$ cat src/rtl/ext_pipe_if.sv
// Operand-extender handshake bundle.
// Master drives operands and consumes results; slave is the extender.
interface ext_pipe_if #(
  parameter int DATA_W = 32,
  parameter int OFF_W  = $clog2(DATA_W/8)
);
  logic              in_valid;
  logic              in_ready;
  logic [2:0]        in_op;
  logic [DATA_W-1:0] in_data;
  logic [OFF_W-1:0]  in_off;
  logic              out_valid;
  logic              out_ready;
  logic [DATA_W-1:0] out_data;
  logic              out_err;

  modport master (
    output in_valid, in_op, in_data, in_off, out_ready,
    input  in_ready, out_valid, out_data, out_err
  );

  modport slave (
    input  in_valid, in_op, in_data, in_off, out_ready,
    output in_ready, out_valid, out_data, out_err
  );
endinterface

$ cat src/rtl/ext_pipe.sv
// Registered immediate/load-data extender with a two-entry skid buffer.
// Misaligned loads yield zero data with an error flag and are counted.
module ext_pipe #(
  parameter int IMM_W  = 16,
  parameter int DATA_W = 32,
  parameter int OFF_W  = $clog2(DATA_W/8)
) (
  input  logic       clk,
  input  logic       rst_n,
  input  logic       flush,
  ext_pipe_if.slave  io,
  output logic [7:0] err_cnt
);

  logic [IMM_W-1:0]  imm;
  logic [15:0]       lane;
  logic [DATA_W-1:0] res;
  logic              res_err;
  logic              in_fire;
  logic              out_free;
  logic              out_fire;
  logic              skid_v;
  logic              skid_nxt;
  logic [DATA_W-1:0] skid_data;
  logic              skid_err;

  assign imm      = io.in_data[IMM_W-1:0];
  assign lane     = 16'(io.in_data >> {io.in_off, 3'b000});
  assign in_fire  = io.in_valid && io.in_ready;
  assign out_free = !io.out_valid || io.out_ready;
  assign out_fire = io.out_valid && io.out_ready;

  always_comb begin
    res     = '0;
    res_err = 1'b0;
    unique case (io.in_op)
      3'b000: res = {{(DATA_W-IMM_W){1'b0}}, imm};
      3'b001: res = {{(DATA_W-IMM_W){imm[IMM_W-1]}}, imm};
      3'b010: res = {imm, {(DATA_W-IMM_W){1'b0}}};
      3'b011: res = {{(DATA_W-8){lane[7]}}, lane[7:0]};
      3'b100: res = {{(DATA_W-8){1'b0}}, lane[7:0]};
      // op bit 0 distinguishes signed (101) from unsigned (110) halves
      3'b101, 3'b110: begin
        if (io.in_off[0]) res_err = 1'b1;
        else res = {{(DATA_W-16){io.in_op[0] & lane[15]}}, lane};
      end
      3'b111: begin
        if (io.in_off != '0) res_err = 1'b1;
        else res = io.in_data;
      end
      default: ;
    endcase
  end

  always_comb begin
    skid_nxt = skid_v;
    if (flush)         skid_nxt = 1'b0;
    else if (out_free) skid_nxt = 1'b0;
    else if (in_fire)  skid_nxt = 1'b1;
  end

  always_ff @(posedge clk or negedge rst_n) begin
    if (!rst_n) begin
      io.out_valid <= 1'b0;
      io.out_data  <= '0;
      io.out_err   <= 1'b0;
      io.in_ready  <= 1'b1;
      skid_v       <= 1'b0;
      skid_data    <= '0;
      skid_err     <= 1'b0;
      err_cnt      <= '0;
    end else if (flush) begin
      io.out_valid <= 1'b0;
      io.in_ready  <= 1'b1;
      skid_v       <= 1'b0;
    end else begin
      if (out_fire && io.out_err && err_cnt != 8'hFF)
        err_cnt <= err_cnt + 8'd1;
      if (out_free) begin
        if (skid_v) begin
          io.out_valid <= 1'b1;
          io.out_data  <= skid_data;
          io.out_err   <= skid_err;
        end else if (in_fire) begin
          io.out_valid <= 1'b1;
          io.out_data  <= res;
          io.out_err   <= res_err;
        end else begin
          io.out_valid <= 1'b0;
        end
      end else if (in_fire) begin
        skid_data <= res;
        skid_err  <= res_err;
      end
      skid_v      <= skid_nxt;
      io.in_ready <= !skid_nxt;
    end
  end

endmodule

$ cat src/flat_wrapper.sv
// flat-port wrapper written by rule: the top's interface ports become plain ports
module ext_pipe_flat 
#(
  parameter int IMM_W  = 16,
  parameter int DATA_W = 32,
  parameter int OFF_W  = $clog2(DATA_W/8)
)
  (clk, rst_n, flush, err_cnt, io_in_valid, io_in_op, io_in_data, io_in_off, io_out_ready, io_in_ready, io_out_valid, io_out_data, io_out_err);
  ext_pipe_if #(.DATA_W(DATA_W), .OFF_W(OFF_W)) io_i ();
  input  logic clk;
  input  logic rst_n;
  input  logic flush;
  output logic [7:0] err_cnt;
  input wire logic [$bits(io_i.in_valid)-1:0] io_in_valid;
  input wire logic [$bits(io_i.in_op)-1:0] io_in_op;
  input wire logic [$bits(io_i.in_data)-1:0] io_in_data;
  input wire logic [$bits(io_i.in_off)-1:0] io_in_off;
  input wire logic [$bits(io_i.out_ready)-1:0] io_out_ready;
  output wire logic [$bits(io_i.in_ready)-1:0] io_in_ready;
  output wire logic [$bits(io_i.out_valid)-1:0] io_out_valid;
  output wire logic [$bits(io_i.out_data)-1:0] io_out_data;
  output wire logic [$bits(io_i.out_err)-1:0] io_out_err;
  assign io_i.in_valid = io_in_valid;
  assign io_i.in_op = io_in_op;
  assign io_i.in_data = io_in_data;
  assign io_i.in_off = io_in_off;
  assign io_i.out_ready = io_out_ready;
  assign io_in_ready = io_i.in_ready;
  assign io_out_valid = io_i.out_valid;
  assign io_out_data = io_i.out_data;
  assign io_out_err = io_i.out_err;
  ext_pipe #(.IMM_W(IMM_W), .DATA_W(DATA_W), .OFF_W(OFF_W)) u_core (.clk(clk), .rst_n(rst_n), .flush(flush), .io(io_i), .err_cnt(err_cnt));
endmodule
$ cat config.mk
export PLATFORM = asap7
export DESIGN_NAME = ext_pipe_flat
export DESIGN_NICKNAME = d
export VERILOG_FILES = /design/src/rtl/ext_pipe_if.sv /design/src/rtl/ext_pipe.sv /design/src/flat_wrapper.sv
export SDC_FILE = /design/constraint.sdc
export NUM_CORES = 1
export LEC_CHECK = 0
export BUFFER_PORTS_ARGS = -buffer_cell BUFx2_ASAP7_75t_R
export CAP_MARGIN = 20
export CORE_ASPECT_RATIO = 1.75
export CORE_MARGIN = 0.75
export CORE_UTILIZATION = 51
export CORNER = BC
export DETAILED_ROUTE_END_ITERATION = 6
export PLACE_DENSITY = 0.74
export RECOVER_POWER = 25
export SLEW_MARGIN = 15
export SYNTH_ARGS = -nofsm -noshare
export SYNTH_HDL_FRONTEND = slang
export SYNTH_SLANG_ARGS = --single-unit
$ cat constraint.sdc
# times in ps, capacitances in fF
create_clock -name clk -period 260 [get_ports clk]
set_clock_uncertainty 20 [all_clocks]
set_input_delay 13 -clock clk [delete_from_list [all_inputs] [get_ports clk]]
set_output_delay 13 -clock clk [all_outputs]
set_load 2 [all_outputs]
* Word-level counts from Yosys, hierarchy flattened
Index checks and enable logic that the tools add are counted.
** Operators by class
- Add/sub/neg operators :: 1
- Eq/ne operators :: 8
- Shift operators :: 1
- Multiplexer cells :: 19
- Bitwise operators :: 3
- Reduce and logical (&&, ||, !) cells :: 15
** Operator list (count)
- $pmux 32 s7 :: 1
- $mux 32 :: 4
- $shr 32x5->16 :: 1
- $mux 1 :: 13
- $eq 3x3->1 const B :: 4
- $add 8x1->8 const B :: 1
- $ne 8x8->1 const B :: 1
- $eq 3x2->1 const B :: 2
- $reduce_and 3->1 :: 2
- $reduce_bool 2->1 :: 3
- $logic_and 1x1->1 :: 4
- $eq 3x1->1 const B :: 1
- $logic_not 3->1 :: 1
- $logic_not 1->1 :: 2
- $not 1->1 :: 2
- $pmux 1 s2 :: 1
- $reduce_and 2->1 :: 1
- $reduce_or 2->1 :: 1
- $and 1x1->1 :: 1
- $logic_or 1x1->1 :: 1
** Word-level totals
- Register bits after elaboration :: 77
- Input port bits :: 42
- Output and inout bits :: 43
- Logic and storage cells :: 55

* Longest topological paths before layout
Gate-level depths: netlist of the first run.
- Depth in word-level cells :: 6
- Gate-level depth with buffers :: 9
- Mapped depth without buffers :: 5

* Least setup slack after synthesis of the first run
No wires, ideal clock.
- Path type :: reg2reg
- Start point :: register u_core.skid_v
- End point :: register u_core.io.out_data[10] (netlist name)
- Setup time :: 15.3 ps
- Arrival :: 181.2 ps
- Required time :: 224.7 ps
- Path slack :: 43.5 ps
- Stages on the path, launching flop included :: 9
- Path buffers :: 4
- Clock period less this slack :: 216.5 ps
- Cell sequence :: DFFASRHQNx1 > BUFx3 > INVx1 > AO21x1 > OA211x2 > BUFx2 > BUFx4f > BUFx6f > OAI22x1
** Between the ends
- Longest elaborated chain between the ends :: 2
- Elaborated cells on any way between the ends :: 3
- Classes of those cells :: mux: 1; reduce/logical: 2
** RTL lines
- start: declaration :: RTL line ext_pipe.sv:22 : logic skid_v;
- start signal: assignment :: RTL line ext_pipe.sv:95 : skid_v <= skid_nxt;
- $reduce_bool 2->1 (no line)
- $reduce_and 3->1 (no line)
Several ways; a longest one is shown, not always the timed one.
A chain may end at the register's enable or synchronous reset.

* Worst setup path after layout of the first run
- Start point :: register u_core.io.out_valid (netlist name)
- End point :: register u_core.skid_data[31]
** Between the ends
- Longest elaborated chain between the ends :: 4
** RTL lines
- $logic_not 1->1 :: RTL line ext_pipe.sv:30 : assign out_free = !io.out_valid || io.out_ready;
- $logic_or 1x1->1 :: RTL line ext_pipe.sv:30
- $not 1->1 (no line)
- $reduce_and 3->1 (no line)
- end signal: assignment :: RTL line ext_pipe.sv:92 : skid_data <= res;
- end: declaration :: RTL line ext_pipe.sv:24 : logic [DATA_W-1:0] skid_data;
No other way between the ends.

==> results by group, run 1 <==
Route
  – Final wirelength: 1.79 mm
  – Per-cell routed wire length: 2.03 um
  – # DRC: 0
  – M3 WL post-DR: 1.04 mm
  – Iteration-0 DRC Markers: 110
  – Via density: 6.91
  – M2 Wirelength: 508 um
  – Total number of vias: 6095
  – Drt first pass iters: 4
  – DR WL M4: 180 um
  – Post-DRT Antenna Nets: 0

STA
  – Setup TNS: 0 ps
  – Final period util: 86.3%
  – Fmax: 4450 MHz
  – Final hold viol count: 0
  – Max-slew violations: 0
  – RSZ-0062 raised after global routing: no
  – Final setup viols: 0
  – Final worst setup slack: 35.5 ps
  – Worst Max-Slew Pin Slew: 89.4 ps
  – Final Critical Period: 224 ps
  – Rel. slew slack: 72.1%

Yosys
  – Synth Instances: 500
  – Post-synthesis simple-gate area fraction: 17.1%
  – Distinct cells, synth: 30
  – Synth Cell Area: 70.4 um^2
  – XOR/XNOR Fraction of Synth Area: 1.39%
  – Synth Register Bits: 77
  – Async set or reset register ratio after synthesis: 100%
  – Main combinational cell family by area after synthesis: compound AO/OA/AOI/OAI gates
  – Primary FF master, synth: DFFASRHQNx1
  – Synth top area cells: DFFASRHQNx1 41%, AOI22x1 6.8%, AND3x1 6.1%, AOI221x1 4.9%, AO21x1 4.8%
  – Adder-Cell Fraction of Synth Area: 0.186%
  – Seq/Total Area, Yosys: 41.4%
  – Top cells by count, synth: 77 x DFFASRHQNx1, 77 x INVx1, 49 x AND3x1
  – Area leader, netlist: DFFASRHQNx1
  – Syn Area/Cell: 0.141 um^2
  – Compound-cell area share of the yosys netlist: 29.9%
  – Synth warn: 1
  – Post-synth top area share: 41.4%

Power
  – Switching Share: 35.1%
  – Max VDD drop: 0.00419 V
  – Pwr Density: 15100 nW/um^2
  – Lkg Pwr: 45.7 nW
  – Flop pwr share: 45.1%
  – Int Pwr: 0.900 mW
  – Clock power frac: 23.7%
  – Psw: 0.487 mW
  – Gate power share: 31.2%

Run
  – Max-Cap Viols: 0

Clock tree
  – Later-pin clock latency in the skew report: 49 ps
  – Setup Buffers After CTS: 0
  – Htree depth: 3
  – Post-CTS sizing: 0
  – Number of CTS-inserted buffers: 9
  – Sink Count: 77
  – CTS tree: built
  – Clock transition at the registers of the reported paths: 22 ps
  – Root Driver: BUFx4
  – Buffer depth of the longest clock path: 2

Cells and area
  – Area delta synth->final: 30.6%
  – Fillers: 711
  – Design area: 92.0 um^2
  – Fin cells: 882
  – ANT cells: 0
  – Nets@finish: 805
  – Share of layout cells above drive strength 1: 37.8%

Setup path
  – Worst r2r path cells: 7
  – Crit end category: register
  – Crit start category: register
  – RR Startpoint: u_core.io.out_valid
  – Required time worst endpoint: 275 ps
  – R2r setup slk: 36 ps
  – Critical path arrival: 239 ps
  – Critical path class: reg -> reg
  – Critical Path Fanout Max: 34
  – RR Endpoint: u_core.skid_data[31]

Floorplan
  – Die Area: 177 um^2
  – Core area: 136 um^2
  – IO Count: 85
  – Die width: 10.4 um
  – Row cnt: 57
  – Starting density of the core: 51.7%
  – Die H: 17.0 um

Placement
  – RD Place Congestion: 0.578
  – Area after DPL: 81.6 um^2
  – Number of cells after detailed placement: 752
  – DP HPWL: 1.27 mm
  – IO Port Bufs: 84
  – Place WS: 35.1 ps

Global routing
  – Vias in the first global route: 5854
  – Largest net degree at the start of global routing: 35
  – Gr usage total: 12.7%
  – Gr ovfl total: 0
  – Global-route wire length before repair: 2.85 mm

Min path
  – Worst hold start: io_in_data[4]
  – Hold Path End: u_core.skid_data[4]
  – Hold path cells: 6
  – Min-delay worst type: in -> reg

Run status
  – Status: complete, no violations
logic make-up after synthesis:
family	count (synthesis)
AO/OA/AOI/OAI	163
XOR/XNOR	6
adder cells (fa/ha/maj)	1
buffers and inverters	119
flip-flops	77
other	1
AND/OR/NAND/NOR	133
repair_timing:
| item | CTS | global route |
|---|---|---|
| setup endpoints to repair | 0 | 0 |
| hold endpoints to repair | 124 | 1 |
| hold buffers | 113 | 1 |
power groups by stage:
stage	Combinational (mW)	Sequential (mW)	Clock (mW)
final	0.432	0.626	0.329
after global routing	0.453	0.632	0.344
after CTS	0.431	0.625	0.330
after detailed placement	0.384	0.637	0
after global placement	0.379	0.634	0
after floorplan	0.273	0.622	0
critical path, stage by stage, from the launching register on:
cell and delay, ps:
DFFASRHQNx1 57, NOR2x1 20, AND4x1 19, BUFx6f 20
AND2x2 24, BUFx2 14, AOI22x1 10, BUFx2 17
layout make-up:
cell class / instances / area, um^2 / share of cell area [%]
multi-input cells: 303 / 34.2 / 37.2
flip-flops and latches: 77 / 29.2 / 31.7
repair buffers: 218 / 16.4 / 17.9
inverters: 77 / 3.37 / 3.66
tie cells: 77 / 3.37 / 3.66
well taps: 114 / 3.32 / 3.61
clock buffers: 11 / 1.39 / 1.51
clock inverters: 5 / 0.700 / 0.761
placed cells by master (no fill, tap or decap), drive strengths merged, types with 7 or more instances in the layout:
cell and count:
TIEHI 77, AO21 39, AO22 8, AOI22 33, DFFASRHQN 77, AND3 49, AOI221 17, OAI22 16
AOI21 16, OA21 12, AND4 19, NAND2 25, OA211 12, AND2 20, BUF 229, AO221 7
INV 81
per-stage QoR:
stage          util [%]  hold slack, ps  power (mW)
3_3_place_gp       59.9            7.78        1.01
5_1_grt            67.5           0.745        1.43
2_1_floorplan         -           -32.8       0.895
6_report           67.5           0.524        1.39
3_5_place_dp       59.9            7.71        1.02
4_1_cts            67.5         0.00198        1.39
how the worst max path moves through the flow:
stage | from | slack (ps) | cells past startpoint | endpoint
finish | u_core.io.out_valid | 36 | 7 | u_core.skid_data[31]
global route | u_core.io.out_valid | 33 | 7 | u_core.skid_data[31]
CTS | u_core.io.out_valid | 42 | 4 | u_core.err_cnt[6]
detailed placement | io_in_off[1] | 35 | 7 | u_core.io.out_data[28]
global placement | io_in_off[1] | 38 | 7 | u_core.io.out_data[28]
floorplan | u_core.skid_v | 43 | 8 | u_core.io.out_data[10]
routing by layer:
metal  up-vias  global-route usage (%)  part of all wire (%)
M1        2220                       -                     -
M2        3284                    23.8                    28
M3         516                    30.9                    58
M4          75                    2.15                    10
M5           0                    3.96                   3.6
M6           0                       0                     0
M7           -                       0                     0
registers in the layout, summed over array words and instances (netlist names):
name / flops
u_core.io.in_ready: 1
u_core.skid_err: 1
u_core.skid_data: 32
u_core.io.out_valid: 1
u_core.err_cnt: 8
u_core.skid_v: 1
u_core.io.out_err: 1
u_core.io.out_data: 32
Power figures use the tool's default switching activity.
==> run 2: changes to the inputs <==
--- a/config.mk
+++ b/config.mk
@@ -5,6 +5,7 @@
 export SDC_FILE = /design/constraint.sdc
 export NUM_CORES = 1
 export LEC_CHECK = 0
+export ABC_AREA = 1
 export BUFFER_PORTS_ARGS = -buffer_cell BUFx2_ASAP7_75t_R
 export CAP_MARGIN = 20
 export CORE_ASPECT_RATIO = 1.75
@@ -12,8 +13,8 @@
 export CORE_UTILIZATION = 51
 export CORNER = BC
 export DETAILED_ROUTE_END_ITERATION = 6
-export PLACE_DENSITY = 0.74
-export RECOVER_POWER = 25
+export PLACE_DENSITY = 0.73
+export RECOVER_POWER = 50
 export SLEW_MARGIN = 15
 export SYNTH_ARGS = -nofsm -noshare
 export SYNTH_HDL_FRONTEND = slang
==> results by group, run 2 <==
Run status
  – Status: complete, no violations

Route
  – DR WL M4: 124 um (-31%)
  – Via density: 6.24 (-9.7%)
  – Per-cell routed wire length: 1.77 um (-13%)
  – Final wirelength: 1.77 mm (-1.3%)
  – M3 WL post-DR: 1.01 mm (-2.2%)
  – M2 Wirelength: 570 um (+12%)
  – Drt first pass iters: 4 (unchanged)
  – Iteration-0 DRC Markers: 94 (-15%)
  – Total number of vias: 6218 (+2.0%)
  – Post-DRT Antenna Nets: 0 (unchanged)
  – # DRC: 0 (unchanged)

Cells and area
  – Area delta synth->final: 25.6%
  – ANT cells: 0 (unchanged)
  – Multi-input combinational cell area: 44.1 um^2 (+29%)
  – Nets@finish: 911 (+13%)
  – Most common cell after layout, fill and taps aside: BUFx2
  – Most frequent cells in the layout: 191 x BUFx2, 83 x INVx1, 83 x NAND2x1
  – Share of layout cells above drive strength 1: 32.7% (-5.0 points)
  – Top Registers: u_core.io.out_data (32), u_core.skid_data (32), u_core.err_cnt (8)
  – Fillers: 821 (+15%)
  – Fin cells: 996 (+13%)
  – FF/Latch Area: 29.2 um^2 (unchanged)

Placement
  – Number of cells after detailed placement: 878 (+17%)
  – DP HPWL: 1.27 mm (+0.24%)
  – RD Place Congestion: 0.584 (+0.93%)
  – IO Port Bufs: 84 (unchanged)

Setup path
  – RR Endpoint: u_core.skid_data[14]
  – CP peak stage delay: 47 ps (-10 ps)
  – Crit end category: register
  – Crit path launch: u_core.io.out_valid
  – CP max-delay cell: DFFASRHQNx1
  – CP cell instances: INVx2 > AND3x1 > INVx1 > NOR2x2 > BUFx3 > OAI21x1 > BUFx2 > OAI21x1 > BUFx2
  – Critical path arrival: 251 ps (+11 ps)
  – R2r setup slk: 26 ps (-10 ps)
  – Worst r2r path cells: 9 (+2)
  – Critical path class: reg -> reg
  – Critical Path Fanout Max: 14 (-59%)
  – Required time worst endpoint: 276 ps (about the same)
  – Worst Path Buf+Inv: 5 (+2)
  – Top delay family on crit path: buffers and inverters
  – RR Startpoint: u_core.io.out_valid
  – Crit start category: register

Global routing
  – Global-route wire length before repair: 2.92 mm (+2.4%)
  – Gr usage total: 11.4% (-1.3 points)
  – Largest net degree at the start of global routing: 41 (+17%)
  – Gr ovfl total: 0 (unchanged)
  – Vias in the first global route: 6006 (+2.6%)

STA
  – Setup TNS: 0 ps (unchanged)
  – Rel. slew slack: 56.1% (-16 points)
  – Final Critical Period: 234 ps (+9.72 ps)
  – Final setup viols: 0 (unchanged)
  – Fmax: 4270 MHz (-4.2%)
  – Final period util: 90.1% (+3.7 points)
  – Max-slew violations: 0 (unchanged)
  – Final hold viol count: 0 (unchanged)
  – RSZ-0062 raised after global routing: no
  – Worst Max-Slew Pin Slew: 140 ps (+51.0 ps)

Clock tree
  – Cts hold-fix bufs: 102 (-9.7%)
  – Clock transition at the registers of the reported paths: 21 ps (about the same)
  – Root Driver: BUFx4
  – Number of CTS-inserted buffers: 9 (unchanged)
  – Post-CTS sizing: 0 (unchanged)
  – Setup Buffers After CTS: 0 (unchanged)
  – Htree depth: 3 (unchanged)
  – Sink Count: 77 (unchanged)
  – Later-pin clock latency in the skew report: 49 ps (about the same)
  – CTS tree: built
  – Buffer depth of the longest clock path: 2 (unchanged)

Yosys
  – Async set or reset register ratio after synthesis: 100% (unchanged)
  – Post-synthesis simple-gate area fraction: 28.4% (+11 points)
  – Area leader, netlist: DFFASRHQNx1
  – Distinct cells, synth: 31 (+3.3%)
  – Post-synth top area share: 36.1% (-5.4 points)
  – Main combinational cell family by area after synthesis: simple AND/OR/NAND/NOR gates
  – XOR/XNOR Fraction of Synth Area: 0.793% (-0.59 points)
  – Seq/Total Area, Yosys: 36.1% (-5.4 points)
  – Synth Instances: 612 (+22%)
  – Synth Cell Area: 80.9 um^2 (+15%)
  – Top-count cell post-synth: INVx1
  – Syn Area/Cell: 0.132 um^2 (-6.1%)
  – Synth Register Bits: 77 (unchanged)
  – Synth warn: 1 (unchanged)
  – Compound-cell area share of the yosys netlist: 25.2% (-4.7 points)
  – Primary FF master, synth: DFFASRHQNx1
  – Top cells by count, synth: 84 x INVx1, 83 x NAND2x1, 79 x OAI21x1
  – Adder-Cell Fraction of Synth Area: 0% (-0.19 points)
  – Synth top area cells: DFFASRHQNx1 36%, OAI21x1 11%, NAND2x1 9.0%, NOR2x1 7.1%, INVx1 4.5%

Min path
  – Hold Path End: u_core.io.out_data[16]
  – Worst hold start: io_in_data[0]
  – Hold path cells: 8 (+2)
  – Min-delay worst type: in -> reg

Floorplan
  – Core area: 157 um^2 (+15%)
  – Starting density of the core: 51.7% (about the same)
  – Die width: 11.0 um (+6.2%)
  – Row cnt: 61 (+7.0%)
  – IO Count: 85 (unchanged)
  – Die Area: 200 um^2 (+13%)
  – Die H: 18.2 um (+6.6%)

Power
  – Lkg Pwr: 50.7 nW (+11%)
  – Max VDD drop: 0.00591 V (+41%)
  – Pwr Density: 14000 nW/um^2 (-7.5%)

Run
  – Max-Cap Viols: 0 (unchanged)
==> run 2: changes by cell type after synthesis, moves of 12 or more <==
cell      before  now
AOI21x1       16   29
NAND3x1        0   17
AND4x1        19    2
NAND2x1       25   83
NOR2x1         5   66
AOI22x1       33    9
AOI221x1      17    0
AND3x1        49    3
NOR3x1         0   18
OA211x2       12    0
OAI21x1        2   79
OAI22x1       16    1
==> run 2: cell type report <==
type	count	share of cell area [%]
Multi-Input combinational cell	406	43.4
Timing Repair Buffer	208	15.4
Tie cell	77	3.31
Inverter	90	4.03
Sequential cell	77	28.7
Clock inverter	4	0.359
Clock buffer	12	1.32
Tap cell	122	3.50
==> run 2: worst max path at each step <==
stage / endpoint / slack, ps / depth (start not counted)
final: u_core.skid_data[14] / 26 / 9
after CTS: u_core.skid_data[9] / 29 / 9
after floorplan: u_core.io.out_data[24] / 51 / 9
after global placement: u_core.io.out_data[7] / 39 / 9
after global routing: u_core.skid_data[12] / 20 / 9
after detailed placement: u_core.io.out_data[7] / 36 / 9
==> run 2: tightest hold or removal path, delay by kind of cell <==
family / cells / cell delay, ps
AO/OA/AOI/OAI: 2 / 16
buffers and inverters: 3 / 33
AND/OR/NAND/NOR: 3 / 21
==> run 2: where the power goes <==
group	switching [mW]	internal (mW)	total, mW
combinational	0.301	0.240	0.541
sequential	0.0712	0.506	0.578
clock	0.167	0.132	0.300
==> run 2: cell families after synthesis <==
family                 Yosys count
AND/OR/NAND/NOR                218
AO/OA/AOI/OAI                  184
buffers and inverters          128
flip-flops                      77
XOR/XNOR                         4
other                            1
==> run 2: per-layer routing <==
metal,share of wire [%],track usage (%),vias to the layer above
M1,-,-,2391
M2,32,23.1,3414
M3,57,26.5,340
M4,7.0,2.27,73
M5,3.3,2.85,0
M6,0,0,0
M7,0,0,-
==> run 2: through the flow <==
step / power [mW] / setup WS [ps] / hold slack [ps] / util (%) / cell area, um^2
final: 1.42 / 25.8 / 1.18 / 64.9 / 102
after floorplan: 0.963 / 51.0 / -32.8 / - / 84.3
after detailed placement: 1.08 / 36.3 / 15.2 / 59.1 / 92.6
after global placement: 1.08 / 38.9 / 14.3 / 59.1 / 92.6
after global routing: 1.47 / 19.7 / 1.31 / 64.9 / 102
after CTS: 1.42 / 28.9 / 0.399 / 65.0 / 102
==> run 3: changes to the inputs <==
--- a/config.mk
+++ b/config.mk
@@ -8,7 +8,7 @@
 export ABC_AREA = 1
 export BUFFER_PORTS_ARGS = -buffer_cell BUFx2_ASAP7_75t_R
 export CAP_MARGIN = 20
-export CORE_ASPECT_RATIO = 1.75
+export CORE_ASPECT_RATIO = 1.5
 export CORE_MARGIN = 0.75
 export CORE_UTILIZATION = 51
 export CORNER = BC
==> results by group, run 3 (synthesis gave the netlist of run 2 again) <==
Clock tree
  – CTS tree: built
  – Number of CTS-inserted buffers: 9 (unchanged)
  – Sink Count: 77 (unchanged)
  – Later-pin clock latency in the skew report: 47 ps (about the same)
  – Htree depth: 3 (unchanged)
  – Root Driver: BUFx4
  – Clock transition at the registers of the reported paths: 19 ps (-2 ps)
  – Buffer depth of the longest clock path: 2 (unchanged)

Floorplan
  – Row cnt: 56 (-8.2%)
  – Starting density of the core: 52.2% (+0.47 points)
  – IO Count: 85 (unchanged)
  – Die H: 16.9 um (-6.8%)
  – Die width: 11.8 um (+6.9%)
  – Core area: 155 um^2 (-0.89%)
  – Die Area: 200 um^2 (-0.35%)

Global routing
  – Gr ovfl total: 0 (unchanged)
  – Global-route wire length before repair: 2.86 mm (-1.9%)
  – Largest net degree at the start of global routing: 27 (-34%)
  – Vias in the first global route: 5967 (-0.65%)
  – Gr usage total: 11.1% (-0.26 points)

Setup path
  – RR Endpoint: u_core.skid_data[13]
  – Crit end category: register
  – Required time worst endpoint: 275 ps (about the same)
  – Worst r2r path cells: 9 (unchanged)
  – Critical Path Fanout Max: 17 (+3)
  – Critical path class: reg -> reg
  – R2r setup slk: 19 ps (-7 ps)
  – RR Startpoint: u_core.io.out_valid
  – Crit start category: register
  – Critical path arrival: 257 ps (+6 ps)

Cells and area
  – Fin cells: 970 (-2.6%)
  – Area delta synth->final: 23.9%
  – Share of layout cells above drive strength 1: 31.5% (-1.3 points)
  – Post-layout util: 64.7% (-0.27 points)
  – Most common cell after layout, fill and taps aside: BUFx2
  – Nets@finish: 896 (-1.6%)
  – ANT cells: 0 (unchanged)
  – Most frequent cells in the layout: 175 x BUFx2, 83 x INVx1, 83 x NAND2x1
  – Top Registers: u_core.io.out_data (32), u_core.skid_data (32), u_core.err_cnt (8)

Power
  – Switching Share: 37.4% (-0.65 points)
  – Clock power frac: 21.0% (about the same)
  – Gate power share: 37.7% (-0.4 points)
  – Psw: 0.522 mW (-3.2%)
  – Pwr Density: 13900 nW/um^2 (-0.19%)
  – Flop pwr share: 41.3% (+0.6 points)
  – Int Pwr: 0.875 mW (-0.45%)
  – Lkg Pwr: 50.1 nW (-1.2%)
  – Max VDD drop: 0.00574 V (-3.0%)

STA
  – RSZ-0062 raised after global routing: no
  – Final hold viol count: 0 (unchanged)
  – Final Critical Period: 241 ps (+7.28 ps)
  – Final setup viols: 0 (unchanged)
  – Rel. slew slack: 55.5% (-0.59 points)
  – Worst Max-Slew Pin Slew: 142 ps (+1.89 ps)
  – Hold Worst Slack: 1.70 ps (+0.525 ps)
  – Final period util: 92.9% (+2.8 points)
  – Max-slew violations: 0 (unchanged)
  – Setup TNS: 0 ps (unchanged)
  – Fmax: 4140 MHz (-3.0%)

Placement
  – IO Port Bufs: 84 (unchanged)
  – Number of cells after detailed placement: 869 (-1.0%)
  – DP HPWL: 1.29 mm (+1.1%)
  – RD Place Congestion: 0.568 (-2.7%)

Route
  – Post-DRT Antenna Nets: 0 (unchanged)
  – M3 WL post-DR: 915 um (-9.7%)
  – Final wirelength: 1.73 mm (-1.9%)
  – Total number of vias: 6120 (-1.6%)
  – Via density: 6.31 (+1.1%)
  – # DRC: 0 (unchanged)
  – M2 Wirelength: 621 um (+8.9%)
  – Drt first pass iters: 4 (unchanged)
  – Iteration-0 DRC Markers: 122 (+30%)
  – DR WL M4: 142 um (+15%)
  – Per-cell routed wire length: 1.79 um (+0.76%)

Min path
  – Hold Path End: u_core.io.out_data[14]
  – Min-delay worst type: in -> reg
  – Hold path cells: 6 (-2)
  – Worst hold start: io_in_data[14]

Run
  – Max-Cap Viols: 0 (unchanged)

Run status
  – Status: complete, no violations
==> run 3: cell types whose count changed in the layout (fill, tap and decap cells not counted), sizes merged <==
cell | before | now
BUF | 220 | 205
INV | 94 | 93
==> run 3: worst max path at each step <==
stage,startpoint,end,depth (start not counted)
global route,u_core.io.out_valid,u_core.skid_data[13],9
floorplan,u_core.io.in_ready,u_core.io.out_data[24],9
CTS,u_core.io.out_valid,u_core.skid_data[13],9
global placement,io_in_off[1],u_core.io.out_data[7],9
detailed placement,io_in_off[1],u_core.io.out_data[27],8
finish,u_core.io.out_valid,u_core.skid_data[13],9
==> run 3: cell type report <==
type | count | area, um^2
inverter | 90 | 4.10
multi-input combinational | 406 | 44.1
tap | 112 | 3.27
sequential | 77 | 29.2
clock inverter | 3 | 0.233
clock buffer | 12 | 1.40
tie | 77 | 3.37
timing repair buffer | 193 | 14.7
fill | 863 | 54.8
==> run 3: layer usage <==
| layer | vias to the layer above | share of wire (%) | GRT usage [%] |
|---|---|---|---|
| M7 | - | 0 | 0 |
| M6 | 0 | 0 | 0 |
| M5 | 0 | 3.1 | 2.60 |
| M4 | 53 | 8.2 | 2.17 |
| M3 | 313 | 53 | 24.4 |
| M2 | 3394 | 36 | 24.8 |
| M1 | 2360 | - | - |
==> run 3: metrics by stage <==
stage / cell area [um^2] / worst slack [ps] / total power, mW
2_1_floorplan: 84.3 / 51.0 / 0.963
3_3_place_gp: 92.5 / 38.2 / 1.08
3_5_place_dp: 92.5 / 34.8 / 1.08
4_1_cts: 100 / 20.3 / 1.40
5_1_grt: 100 / 11.2 / 1.44
6_report: 100 / 18.5 / 1.40
==> run 3: power groups by stage <==
stage | Clock [mW] | Sequential (mW) | Combinational (mW)
CTS | 0.295 | 0.578 | 0.529
floorplan | 0 | 0.580 | 0.383
global placement | 0 | 0.585 | 0.490
finish | 0.293 | 0.577 | 0.527
detailed placement | 0 | 0.588 | 0.496
global route | 0.307 | 0.583 | 0.553
==> run 3: worst max-delay path, stage by stage (launching register included) <==
cell and delay (ps):
DFFASRHQNx1 47, INVx2 9, AND3x1 24, INVx1 19
NOR2x2 28, BUFx6f 27, OAI21x1 11, BUFx2 16
OAI21x1 5, BUFx2 14
==> run 3: timing repair <==
action	CTS	global route
hold endpoints to repair	99	0
gates resized for setup	0	0
setup endpoints to repair	0	0
hold buffers	86	0
setup buffers	0	0
